[config.mk]
export PLATFORM = asap7
export DESIGN_NAME = d2l_multilane_flat
export DESIGN_NICKNAME = d
export VERILOG_FILES = /design/src/rtl/d2l_pkg.sv /design/src/rtl/d2l_multilane_if.sv /design/src/rtl/d2l_lane_rx.sv /design/src/rtl/d2l_multilane.sv /design/src/flat_wrapper.sv
export SDC_FILE = /design/constraint.sdc
export NUM_CORES = 1
export LEC_CHECK = 0
export BUFFER_PORTS_ARGS = -buffer_cell BUFx2_ASAP7_75t_R
export CORE_MARGIN = 1
export CORE_UTILIZATION = 50
export CORNER = TC
export CTS_CLUSTER_DIAMETER = 40
export CTS_CLUSTER_SIZE = 12
export DETAILED_ROUTE_END_ITERATION = 8
export GPL_ROUTABILITY_DRIVEN = 0
export MAX_ROUTING_LAYER = M5
export PLACE_DENSITY = 0.75
export SKIP_CTS_REPAIR_TIMING = 1
export SYNTH_ARGS = -nofsm -noshare
export SYNTH_HDL_FRONTEND = slang
export SYNTH_SLANG_ARGS = --single-unit
[constraint.sdc]
# times in ps, capacitances in fF
create_clock -name clk -period 468 [get_ports clk]
set_clock_uncertainty 15 [all_clocks]
set_input_delay 70.2 -clock clk [delete_from_list [all_inputs] [get_ports clk]]
set_output_delay 70.2 -clock clk [all_outputs]
set_load 1 [all_outputs]
[src/rtl/d2l_pkg.sv]
// d2l_pkg: shared definitions for the multi-lane D2L word loopback block.
//   - serial frame constants (start/stop levels, framing overhead in bits)
//   - TX and per-lane RX state encodings
//   - even-parity helper used by both the transmitter and the lane receivers
package d2l_pkg;

   localparam logic START_BIT = 1'b0;
   localparam logic STOP_BIT  = 1'b1;
   localparam int   FRAME_OVH = 3;      // start + parity + stop
   localparam int   MAX_SEG_W = 256;    // widest segment the parity helper accepts

   typedef enum logic [1:0] {
      TX_IDLE,
      TX_SEND,
      TX_WAIT
   } tx_state_t;

   typedef enum logic [2:0] {
      RX_HUNT,
      RX_DATA,
      RX_PAR,
      RX_STOP,
      RX_DONE
   } rx_state_t;

   // Even parity: the parity bit makes the total count of ones even, which is
   // simply the XOR of the segment. Callers zero-extend to MAX_SEG_W; the
   // padding does not change the XOR.
   function automatic logic even_par(input logic [MAX_SEG_W-1:0] v);
      return ^v;
   endfunction

endpackage

[src/rtl/d2l_multilane_if.sv]
// d2l_multilane_if: word-level host interface of d2l_multilane.
//   master (host side) drives : out_en, loopback, DATA_IN
//   slave  (block side) drives: BUSY, DONE, ERR, LANE_ERR, DATA_OUT
// Parameters DATA_W and LANES must match the d2l_multilane instance.
interface d2l_multilane_if #(
   parameter int DATA_W = 64,
   parameter int LANES  = 4
);
   logic              out_en;
   logic              loopback;
   logic [DATA_W-1:0] DATA_IN;
   logic              BUSY;
   logic              DONE;
   logic              ERR;
   logic [LANES-1:0]  LANE_ERR;
   logic [DATA_W-1:0] DATA_OUT;

   modport master (
      output out_en, loopback, DATA_IN,
      input  BUSY, DONE, ERR, LANE_ERR, DATA_OUT
   );

   modport slave (
      input  out_en, loopback, DATA_IN,
      output BUSY, DONE, ERR, LANE_ERR, DATA_OUT
   );
endinterface

[src/rtl/d2l_lane_rx.sv]
// d2l_lane_rx: receiver for one serial lane.
//   clk, rstn : clock, asynchronous active-low reset
//   clear     : forces the receiver back to HUNT (block completion or idle)
//   line      : serial input, idle high
//   seg       : received segment, LSB first on the line
//   done      : frame fully received (stop bit sampled)
//   par_err   : received parity bit differs from the even parity of seg
//   stop_err  : stop bit sampled as 0
module d2l_lane_rx
   import d2l_pkg::*;
#(
   parameter int SEG_W = 16
) (
   input  logic             clk,
   input  logic             rstn,
   input  logic             clear,
   input  logic             line,
   output logic [SEG_W-1:0] seg,
   output logic             done,
   output logic             par_err,
   output logic             stop_err
);

   localparam int CW = $clog2(SEG_W + 1);

   rx_state_t       state;
   logic [CW-1:0]   cnt;

   always_ff @(posedge clk or negedge rstn) begin
      if (!rstn) begin
         state    <= RX_HUNT;
         cnt      <= '0;
         seg      <= '0;
         par_err  <= 1'b0;
         stop_err <= 1'b0;
      end else if (clear) begin
         state <= RX_HUNT;
         cnt   <= '0;
      end else begin
         case (state)
            RX_HUNT: begin
               if (line == START_BIT) begin
                  state    <= RX_DATA;
                  cnt      <= '0;
                  par_err  <= 1'b0;
                  stop_err <= 1'b0;
               end
            end
            RX_DATA: begin
               // LSB arrives first, so each new bit enters at the top and
               // the first one ends up at bit 0 after SEG_W shifts.
               seg <= (seg >> 1) | (SEG_W'(line) << (SEG_W - 1));
               if (cnt == CW'(SEG_W - 1)) begin
                  state <= RX_PAR;
               end else begin
                  cnt <= cnt + CW'(1);
               end
            end
            RX_PAR: begin
               par_err <= (line != even_par(MAX_SEG_W'(seg)));
               state   <= RX_STOP;
            end
            RX_STOP: begin
               stop_err <= (line != STOP_BIT);
               state    <= RX_DONE;
            end
            RX_DONE: begin
               // Hold until the block completes and clears every lane.
            end
            default: state <= RX_HUNT;
         endcase
      end
   end

   assign done = (state == RX_DONE);

endmodule

[src/rtl/d2l_multilane.sv]
// d2l_multilane: splits a DATA_W word into LANES segments, sends each as a
// framed serial stream (start, data LSB first, even parity, stop) on its own
// lane, receives every lane independently and reassembles the word.
//   clk, rstn : clock, asynchronous active-low reset
//   host      : word-level interface (out_en, loopback, DATA_IN in;
//               BUSY, DONE, ERR, LANE_ERR, DATA_OUT out)
//   ser_in    : external receive lines, idle high (used when loopback=0)
//   ser_out   : registered transmit lines, idle high
module d2l_multilane
   import d2l_pkg::*;
#(
   parameter int DATA_W  = 64,
   parameter int LANES   = 4,
   parameter int TIMEOUT = 256
) (
   input  logic              clk,
   input  logic              rstn,
   d2l_multilane_if.slave    host,
   input  logic [LANES-1:0]  ser_in,
   output logic [LANES-1:0]  ser_out
);

   localparam int SEG_W   = DATA_W / LANES;
   localparam int FRAME_W = SEG_W + FRAME_OVH;
   localparam int BCW     = $clog2(FRAME_W);
   localparam int TCW     = $clog2(TIMEOUT + 1);

   if (LANES < 1 || (DATA_W % LANES) != 0) begin : g_bad_lanes
      $error("d2l_multilane: DATA_W must be a non-zero multiple of LANES");
   end
   if (SEG_W > MAX_SEG_W) begin : g_bad_seg
      $error("d2l_multilane: segment wider than MAX_SEG_W");
   end
   if (TIMEOUT < SEG_W + 8) begin : g_bad_timeout
      $error("d2l_multilane: TIMEOUT must be at least SEG_W+8");
   end

   tx_state_t          tx_state;
   logic [BCW-1:0]     bit_cnt;
   logic [TCW-1:0]     tcnt;
   logic [FRAME_W-1:0] tx_sh [LANES];
   logic               loop_q;
   logic               busy;
   logic               done;
   logic               err;
   logic [LANES-1:0]   lane_err;
   logic [DATA_W-1:0]  data_out;

   logic [LANES-1:0]   rx_line;
   logic [DATA_W-1:0]  rx_seg;
   logic [LANES-1:0]   rx_done;
   logic [LANES-1:0]   rx_par_err;
   logic [LANES-1:0]   rx_stop_err;
   logic               rx_clear;
   logic               complete;
   logic [DATA_W-1:0]  word_next;
   logic [LANES-1:0]   lane_err_next;

   // In loopback the receivers sample the registered tx lines directly.
   assign rx_line  = loop_q ? ser_out : ser_in;

   // All-done wins over timeout in the same cycle simply because a lane that
   // is done never reports a timeout error below.
   assign complete = busy && ((&rx_done) || (tcnt == TCW'(TIMEOUT)));

   // Receivers only run while a transfer is in flight.
   assign rx_clear = complete || !busy;

   for (genvar i = 0; i < LANES; i++) begin : g_lane
      d2l_lane_rx #(.SEG_W(SEG_W)) u_rx (
         .clk      (clk),
         .rstn     (rstn),
         .clear    (rx_clear),
         .line     (rx_line[i]),
         .seg      (rx_seg[i*SEG_W +: SEG_W]),
         .done     (rx_done[i]),
         .par_err  (rx_par_err[i]),
         .stop_err (rx_stop_err[i])
      );
   end

   // NOTE: combinational blocks assign every output a default first so no
   // path leaves a value unassigned and a latch is never inferred.
   always_comb begin
      word_next     = '0;
      lane_err_next = '0;
      for (int i = 0; i < LANES; i++) begin
         // A lane that never finished contributes zero and flags an error.
         if (rx_done[i]) begin
            word_next[i*SEG_W +: SEG_W] = rx_seg[i*SEG_W +: SEG_W];
         end
         lane_err_next[i] = rx_par_err[i] | rx_stop_err[i] | ~rx_done[i];
      end
   end

   // NOTE: sequential state uses non-blocking assignments so every register
   // samples pre-edge values regardless of statement order.
   always_ff @(posedge clk or negedge rstn) begin
      if (!rstn) begin
         tx_state <= TX_IDLE;
         bit_cnt  <= '0;
         tcnt     <= '0;
         loop_q   <= 1'b0;
         busy     <= 1'b0;
         done     <= 1'b0;
         err      <= 1'b0;
         lane_err <= '0;
         data_out <= '0;
         ser_out  <= '1;
         // NOTE: the per-lane shift registers are plain flops, not a RAM, so
         // they are reset along with the rest of the state.
         for (int i = 0; i < LANES; i++) begin
            tx_sh[i] <= '1;
         end
      end else begin
         done <= 1'b0;
         if (busy) begin
            tcnt <= tcnt + TCW'(1);
         end

         case (tx_state)
            TX_IDLE: begin
               ser_out <= '1;
               if (host.out_en) begin
                  tx_state <= TX_SEND;
                  bit_cnt  <= '0;
                  tcnt     <= '0;
                  loop_q   <= host.loopback;
                  busy     <= 1'b1;
                  for (int i = 0; i < LANES; i++) begin
                     tx_sh[i] <= {STOP_BIT,
                                  even_par(MAX_SEG_W'(host.DATA_IN[i*SEG_W +: SEG_W])),
                                  host.DATA_IN[i*SEG_W +: SEG_W],
                                  START_BIT};
                  end
               end
            end
            TX_SEND: begin
               for (int i = 0; i < LANES; i++) begin
                  ser_out[i] <= tx_sh[i][0];
                  tx_sh[i]   <= {1'b1, tx_sh[i][FRAME_W-1:1]};
               end
               if (bit_cnt == BCW'(FRAME_W - 1)) begin
                  tx_state <= TX_WAIT;
               end else begin
                  bit_cnt <= bit_cnt + BCW'(1);
               end
            end
            TX_WAIT: begin
               ser_out <= '1;
            end
            default: tx_state <= TX_IDLE;
         endcase

         if (complete) begin
            tx_state <= TX_IDLE;
            busy     <= 1'b0;
            done     <= 1'b1;
            ser_out  <= '1;
            data_out <= word_next;
            lane_err <= lane_err_next;
            err      <= |lane_err_next;
         end
      end
   end

   assign host.BUSY     = busy;
   assign host.DONE     = done;
   assign host.ERR      = err;
   assign host.LANE_ERR = lane_err;
   assign host.DATA_OUT = data_out;

endmodule

[src/flat_wrapper.sv]
// flat-port wrapper written by rule: the top's interface ports become plain ports
module d2l_multilane_flat import d2l_pkg::*;
#(
   parameter int DATA_W  = 64,
   parameter int LANES   = 4,
   parameter int TIMEOUT = 256
)
  (clk, rstn, ser_in, ser_out, host_out_en, host_loopback, host_DATA_IN, host_BUSY, host_DONE, host_ERR, host_LANE_ERR, host_DATA_OUT);
  d2l_multilane_if #(.DATA_W(DATA_W), .LANES(LANES)) host_i ();
  input  logic clk;
  input  logic rstn;
  input  logic [LANES-1:0] ser_in;
  output logic [LANES-1:0] ser_out;
  input wire logic [$bits(host_i.out_en)-1:0] host_out_en;
  input wire logic [$bits(host_i.loopback)-1:0] host_loopback;
  input wire logic [$bits(host_i.DATA_IN)-1:0] host_DATA_IN;
  output wire logic [$bits(host_i.BUSY)-1:0] host_BUSY;
  output wire logic [$bits(host_i.DONE)-1:0] host_DONE;
  output wire logic [$bits(host_i.ERR)-1:0] host_ERR;
  output wire logic [$bits(host_i.LANE_ERR)-1:0] host_LANE_ERR;
  output wire logic [$bits(host_i.DATA_OUT)-1:0] host_DATA_OUT;
  assign host_i.out_en = host_out_en;
  assign host_i.loopback = host_loopback;
  assign host_i.DATA_IN = host_DATA_IN;
  assign host_BUSY = host_i.BUSY;
  assign host_DONE = host_i.DONE;
  assign host_ERR = host_i.ERR;
  assign host_LANE_ERR = host_i.LANE_ERR;
  assign host_DATA_OUT = host_i.DATA_OUT;
  d2l_multilane #(.DATA_W(DATA_W), .LANES(LANES), .TIMEOUT(TIMEOUT)) u_core (.clk(clk), .rstn(rstn), .host(host_i), .ser_in(ser_in), .ser_out(ser_out));
endmodule
After elaboration in Yosys (flattened, before gate mapping):

Index checks and enable logic that the tools add are counted.

* $add $sub $neg: 6
* equal/unequal tests: 53
* multiplexer cells: 67
* bitwise logic cells: 21
* reductions and logical operators: 61

Operators with widths (number)
* 256-bit XOR reduction: 8
* 76-bit one-hot mux with 2 select lines: 1
* 76-bit two-way mux: 1
* 5-bit two-way mux: 14
* 16-bit two-way mux: 4
* 15-bit by 16-bit bitwise OR with 16-bit output: 4
* 3-bit one-hot mux with 5 select lines: 4
* 3-bit AND reduction: 18
* 5-bit one-hot mux with 2 select lines: 5
* 3-bit two-way mux: 12
* 9-bit two-way mux: 3
* 5-bit by 1-bit adder with 5-bit output, second input constant: 5
* 3-bit by 2-bit == test with 1-bit output, second input constant: 8
* 2-bit nonzero test: 11
* 3-bit by 2-bit != test with 1-bit output, second input constant: 7
* 5-bit by 4-bit == test with 1-bit output, second input constant: 4
* 3-bit != test, second input constant: 6
* 1-bit one-hot mux with 2 select lines: 8
* 3-bit nonzero test: 5
* 2-bit != test, second input constant: 7
* 2-bit AND reduction: 7
* 3-bit by 1-bit == test with 1-bit output, second input constant: 4
* 3-bit == test, second input constant: 4
* 3-bit logical NOT: 4
* other kinds (22): 54

* flip-flop bits (word level): 272
* output and inout port bits: 75

Depth between registers and ports, before layout:

Gate-level depths: netlist of run 1.

* depth in word-level cells: 7
* depth in mapped cells: 10
* mapped depth without buffers: 7

Cells and area by module:

From an unflattened synthesis of run 1, not the netlist that was laid out.

* cell total of the unflattened synthesis: 1376
* area, all modules: 207.298 sq um

Modules (own cells, without submodules)
* d2l_multilane: times used 1, cells an instance 794, area each 123.522 sq um
* d2l_lane_rx at u_core.g_lane[1].u_rx ...: times used 3, cells an instance 147, area each 21.054 sq um
* d2l_lane_rx at u_core.g_lane[0].u_rx: times used 1, cells an instance 141, area each 20.616 sq um

Worst setup path after synthesis of run 1:

OpenSTA, ideal clock, no wires.

* path kind: register -> register
* start point: reg u_core.tcnt[0]
* end point: reg u_core.data_out[26], in the netlist u_core.host.DATA_OUT[26]
* library setup time: 26.9 ps
* arrival time: 295.7 ps
* slack: 130.4 ps
* stages on the path, launching flop included: 10
* buffers on the path: 3
* period minus slack after synthesis: 337.6 ps
* cells stage by stage: DFFASRHQNx1 -> AND4x2 -> AND5x2 -> AOI21x1 -> OR2x2 -> BUFx6f -> BUFx6f -> BUFx6f -> OR3x1 -> OAI21x1

* longest elaborated chain between the ends: 3

RTL lines
* from (decl): line d2l_multilane.sv:40 `logic [TCW-1:0] tcnt;`
* from (signal assigned): line d2l_multilane.sv:118 `tcnt <= tcnt + TCW'(1);`
* 9-bit == test: line d2l_multilane.sv:64 `assign complete = busy && ((&rx_done) || (tcnt == TCW'(TIMEOUT)));`
* 1-bit logical OR: line d2l_multilane.sv:64
* 1-bit logical AND: line d2l_multilane.sv:64
* to (signal assigned): line d2l_multilane.sv:160 `data_out <= word_next;`
* to (decl): line d2l_multilane.sv:47 `logic [DATA_W-1:0] data_out;`

No other way between the ends.
A chain may end at the register's enable or synchronous reset.

Worst setup path after layout of run 1:

* start point: reg u_core.g_lane[0].u_rx.state[0]
* end point: reg u_core.g_lane[2].u_rx.seg[9]

* longest elaborated chain between the ends: 7

RTL lines
* from (decl): line d2l_lane_rx.sv:26 `rx_state_t state;`
* from (signal assigned): line d2l_lane_rx.sv:31 `state <= RX_HUNT;`
* from (signal assigned): line d2l_lane_rx.sv:37 `state <= RX_HUNT;`
* from (signal assigned): line d2l_lane_rx.sv:43 `state <= RX_DATA;`
* 3-bit == test: line d2l_lane_rx.sv:75 `assign done = (state == RX_DONE);`
* 4-bit AND reduction: line d2l_multilane.sv:64
* 1-bit logical OR: line d2l_multilane.sv:64
* 1-bit logical AND: line d2l_multilane.sv:64
* 1-bit logical OR: line d2l_multilane.sv:67 `assign rx_clear = complete || !busy;`
* 1-bit inverter (no source line)
* 2-bit AND reduction (no source line)
* to (signal assigned): line d2l_lane_rx.sv:52 `seg <= (seg >> 1) | (SEG_W'(line) << (SEG_W - 1));`
* to (decl): line d2l_lane_rx.sv:18 `output logic [SEG_W-1:0] seg,`

No other way between the ends.

==> results.toml, run 1 <==
[sta]
fin_tns_setup_ps = 0
max_freq_ghz = 2.55
final_hold_viol_count = 0
fin_crit_sh_pct = 83.7
setup_viol = 0
slew_viol_final = 0
finalCriticalPeriod_ps = 392
tightestPinTransition_ps = 240
relSlewSlack_pct = 24.9
grt_setup_unrepaired = "false"
setup_ws_ps = 76.2

[die]
ios = 147
start_util_pct = 50.6
die_h_um = 22.5
die_x_um = 22.5
core-area_um2 = 413
std_cell_rows = 75
design.die.area_um2 = 504

[final_layout]
drive_gt1_share_pct = 33.1
antenna_cells = 0
n_fill_cell = 2121
ff_latch_area_um2 = 102
final_nets = 1841
multiInputGateArea_um2 = 95.1
area_growth_syn_to_layout_pct = 15.2
fin_util_pct = 58.3

[status]
status = "finished clean"

[cts]
clk_pin_slew_ps = 17
cts_buffers = 26
root_buffer = "BUFx4"
cts_htree_levels = 1
clk_latency_ps = 100
cts_buffer_depth = 3
cts_tree = "done"
cts_sinks = 268

[detailed_routing]
viasPerCell = 6.95
routedWlPerCell_um = 1.91
wl_m4_um = 257
vias = 13337
drc = 0
drt-m2-wl_um = 1410
drt_iter0_drc = 263
wl_m3_um = 1900
ant_nets = 0
firstDrtPassIters = 4
routed_wl_um = 3670

[global_routing]
grt_usage_pct = 11.2
grt_pass1_vias = 11967
grt_max_degree = 132
grt_pass1_wl_um = 5970
overflow = 0

[placement]
io_buffers = 146
place_hpwl_um = 2520
post-place-ws_ps = 78.4

[synth]
yosysTopAreaCellShare_pct = 48.6
yosys_warnings = 1
syn_inst = 1314
post-synth-top-count-cell = "DFFASRHQNx1"
yosys_most_used_dff = "DFFASRHQNx1"
ys_types = 41
synth_area_um2 = 209
ys_ff_latch = 268
ys_top_cells_by_count = "DFFASRHQNx1, AOI21x1, XNOR2x2, INVx1, NAND2x1"
synth.avg_cell_area_um2 = 0.159
async_flop_share_pct = 100
ys_seq_area_share_pct = 48.6
ys_top_cells_by_area = "DFFASRHQNx1, XNOR2x2, AOI21x1"
yosysTopAreaCell = "DFFASRHQNx1"

[worst_setup_path]
worst-setup-path-type = "register to register"
start_kind = "register"
critPathMaxFanout = 17
cp.required_ps = 530
r2r_slack_ps = 76
worstPathArrival_ps = 454
endpoint_kind = "register"

[pwr]
ir_drop_v = 0.00628
p_leak_uw = 0.182
power_density_mw_per_mm2 = 11400
total_power_uw = 2760

[job]
drv_cap = 0

[hold_path]
hold_path_class = "primary input to register"
==> critical path: stages, from the launching register on <==
cell and delay, ps:
DFFASRHQNx1 87, AND2x4 34, AND5x2 38, AO211x2 46, OR4x2 85, BUFx3 44
AOI21x1 15
==> per-layer routing <==
| metal | global-route usage (%) | part of all wire (%) | vias up |
|---|---|---|---|
| M7 | - | 0 | - |
| M6 | - | 0 | 0 |
| M5 | 1.82 | 2.6 | 0 |
| M4 | 1.59 | 7.0 | 105 |
| M3 | 17.6 | 52 | 645 |
| M2 | 21.2 | 39 | 7567 |
| M1 | - | - | 5020 |
==> cell families after synthesis <==
| group | share of synthesized area [%] |
|---|---|
| compound gates | 19.7 |
| xor+xnor | 9.90 |
| buf+inv | 5.96 |
| flops | 48.6 |
| other cells | 0.0209 |
| simple gates | 15.9 |
==> path summary, 6_finish.rpt <==
| check | start | endpoint | cells after the start |
|---|---|---|---|
| setup / recovery | u_core.g_lane[0].u_rx.state[0] | u_core.g_lane[2].u_rx.seg[9] | 6 |
| hold / removal | host_DATA_IN[1] | u_core.tx_sh[59] | 3 |
| setup reg to reg | u_core.g_lane[0].u_rx.state[0] | u_core.g_lane[2].u_rx.seg[9] | 6 |
| hold reg to reg | u_core.tx_sh[11] | u_core.tx_sh[10] | 1 |
| max in group asynchronous | rstn | u_core.tx_sh[30] | 5 |
| min in group asynchronous | rstn | u_core.tx_sh[47] | 4 |
==> power breakdown <==
part           total [uW]  internal, uW  switching, uW
sequential           1090           888            199
combinational        1270           688            583
clock                 401           186            215
==> cells in the final DEF (no fill, tap or decap), drive strengths merged <==
cell / synthesis / layout
DFFASRHQN: 268 / 268
TIEHI: 1 / 268
BUF: 77 / 264
AOI21: 135 / 135
XNOR2: 118 / 118
INV: 116 / 116
NAND2: 107 / 107
OR3: 84 / 84
AND2: 79 / 79
OAI21: 73 / 73
OA211: 66 / 66
AO21: 38 / 38
AND3: 36 / 36
OA21: 28 / 28
NOR2: 20 / 20
AND4: 15 / 15
XOR2: 11 / 11
OR4: 9 / 9
OAI22: 8 / 8
OR2: 6 / 6
AOI211: 5 / 5
AND5: 5 / 5
NOR3: 3 / 3
AO32: 2 / 2
AOI22: 2 / 2
AO211: 1 / 1
AO221: 1 / 1
CKINVDC: 0 / 1
==> state kept, by name, indices dropped and copies added (netlist names) <==
| register | cells |
|---|---|
| u_core.host.LANE_ERR | 4 |
| u_core.tcnt | 9 |
| u_core.host.DATA_OUT | 64 |
| u_core.g_lane.u_rx.stop_err | 4 |
| u_core.g_lane.u_rx.par_err | 4 |
| u_core.host.DONE | 1 |
| u_core.host.BUSY | 1 |
| u_core.g_lane.u_rx.seg | 64 |
| u_core.g_lane.u_rx.cnt | 20 |
| u_core.loop_q | 1 |
| u_core.host.ERR | 1 |
| u_core.tx_state | 2 |
| u_core.bit_cnt | 5 |
| u_core.ser_out | 4 |
| u_core.tx_sh | 72 |
| u_core.g_lane.u_rx.state | 12 |
==> through the flow <==
stage          instances  hold slack, ps  area (um^2)
2_1_floorplan       1581            28.5          221
3_3_place_gp        1822            40.8          231
3_5_place_dp        1822            41.7          231
4_1_cts             1850           -38.6          236
5_1_grt             1919           0.562          241
6_report            1919            7.56          241
==> cell type report <==
cell class | count | share of cell area (%)
tie | 268 | 4.87
clock buffer | 27 | 1.87
clock inverter | 1 | 0.133
inverter | 116 | 2.12
multi-input combinational | 852 | 39.5
tap | 150 | 1.82
sequential | 268 | 42.2
timing repair buffer | 237 | 7.58
Note: power is estimated with default switching activity, not from simulation.
==> run 2: changes to the inputs <==
==> constraint.sdc (replaced) <==
# times in ps, capacitances in fF
create_clock -name clk -period 394 [get_ports clk]
set_clock_uncertainty 15 [all_clocks]
set_input_delay 59.1 -clock clk [delete_from_list [all_inputs] [get_ports clk]]
set_output_delay 59.1 -clock clk [all_outputs]
set_load 1 [all_outputs]
==> run 2 against run 1 <==
  * Count of clock-buffer cells in the layout unchanged
  * Critical endpoint is now u_core.g_lane[0].u_rx.seg[15]
  * Non-clock buffer count increased by 59
  * Sequential power grew 17%
  * Global-route usage up 0.13 points
  * Register-to-register slack worse by 55 ps
  * Combinational power is 22% higher
  * Largest cell class unchanged
==> results.toml, run 2 (synthesis gave the netlist of run 1 again) <==
[status]
status = "finished clean"

[global_routing]
grt_pass1_wl_um = 5990
overflow = 0
grt_max_degree = 132
grt_pass1_vias = 12280
grt_usage_pct = 11.4

[sta]
tightestPinTransition_ps = 261
fin_tns_setup_ps = 0
holdWs_ps = 6.09
fin_crit_sh_pct = 94.5
max_freq_ghz = 2.69
slew_viol_final = 0
final_hold_viol_count = 0
setup_viol = 0
setup_ws_ps = 21.6
grt_setup_unrepaired = "false"
relSlewSlack_pct = 18.4
finalCriticalPeriod_ps = 372

[die]
die_x_um = 22.5
die_h_um = 22.5
core-area_um2 = 413
std_cell_rows = 75
ios = 147
design.die.area_um2 = 504
start_util_pct = 50.6

[detailed_routing]
vias = 13576
drt_iter0_drc = 306
routedWlPerCell_um = 1.89
firstDrtPassIters = 4
drc = 0
routed_wl_um = 3740
ant_nets = 0
viasPerCell = 6.86

[cts]
cts_tree = "done"
cts_htree_levels = 1
cts_sinks = 268
clk_pin_slew_ps = 18
cts_buffers = 26
cts_buffer_depth = 3
clk_latency_ps = 102
root_buffer = "BUFx4"

[placement]
place_hpwl_um = 2650
io_buffers = 146
placed_cell_area_um2 = 233
post-place-ws_ps = 25.8

[final_layout]
regMostFlops = "u_core.tx_sh"
fin_util_pct = 59.5
drive_gt1_share_pct = 35.3
multiInputGateArea_um2 = 95.1
largest_reg_flops = 72
stdcell_area_um2 = 246
ff_latch_area_um2 = 102
antenna_cells = 0
n_fill_cell = 2079
final_cell_mix = "DFFASRHQNx1, TIEHIx1, BUFx2, AOI21x1, XNOR2x2"
area_growth_syn_to_layout_pct = 17.6
final_nets = 1900

[pwr]
p_leak_uw = 0.189
ir_drop_v = 0.00455
power_density_mw_per_mm2 = 13500

[worst_setup_path]
endpoint_kind = "register"
cp.required_ps = 458
max_stage_delay_ps = 74
critPathMaxFanout = 17
start_kind = "register"
worstPathArrival_ps = 437
r2r_slack_ps = 22
path_buf_inv = 1
cp_top_family = "simple AND/OR/NAND/NOR gates"
worstPathCellList = "AND2x4, AND4x2, AOI211x1, BUFx3, NAND2x2, OA21x2"
worst-setup-path-type = "register to register"
crit_slowest_cell = "DFFASRHQNx1"

[job]
drv_cap = 0

[hold_path]
hold_path_class = "primary input to register"
## run 2: changes by cell type in the layout (fill, tap and decap cells not counted), sizes merged
| cell | before | now |
|---|---|---|
| BUF | 264 | 323 |
## run 2: final cells by class
type                            instances  share of cell area [%]
Inverter                              116                    2.08
Tap cell                              150                    1.78
Tie cell                              268                    4.77
Timing Repair Buffer                  296                    9.33
Clock inverter                          1                   0.130
Sequential cell                       268                    41.3
Clock buffer                           27                    1.94
Multi-Input combinational cell        852                    38.7
## run 2: worst paths after layout
kind,start,end,cells after the start
min in group asynchronous,rstn,u_core.tx_sh[51],3
setup / recovery,u_core.g_lane[2].u_rx.state[1],u_core.g_lane[0].u_rx.seg[15],6
setup reg to reg,u_core.g_lane[2].u_rx.state[1],u_core.g_lane[0].u_rx.seg[15],6
hold reg to reg,u_core.tx_sh[28],u_core.tx_sh[27],1
max in group asynchronous,rstn,u_core.tx_sh[28],4
hold / removal,host_DATA_IN[20],u_core.tx_sh[43],5
## run 2: worst reg2reg max path, stage by stage (launching register included)
cell and delay, ps:
DFFASRHQNx1 74, AND2x4 30, AND4x2 47, AOI211x1 56, BUFx3 43, NAND2x2 47
OA21x2 38
## run 2: metrics by stage
stage          power [uW]  cells
3_5_place_dp         2830   1843
2_1_floorplan        2690   1581
3_3_place_gp         2810   1843
4_1_cts              3320   1871
6_report             3320   1978
5_1_grt              3440   1978
## run 2: routing by layer
layer / global-route usage, % / up-vias / wire length [um]
M1: - / 5138 / -
M5: 1.67 / 0 / 89
M3: 17.8 / 707 / 1920
M4: 1.52 / 109 / 302
M2: 21.6 / 7622 / 1430
M6: - / 0 / 0
M7: - / - / 0
## run 2: power by group
group | total (uW) | internal, uW | switching (uW)
clock | 492 | 237 | 255
sequential | 1270 | 1050 | 219
combinational | 1550 | 845 | 710
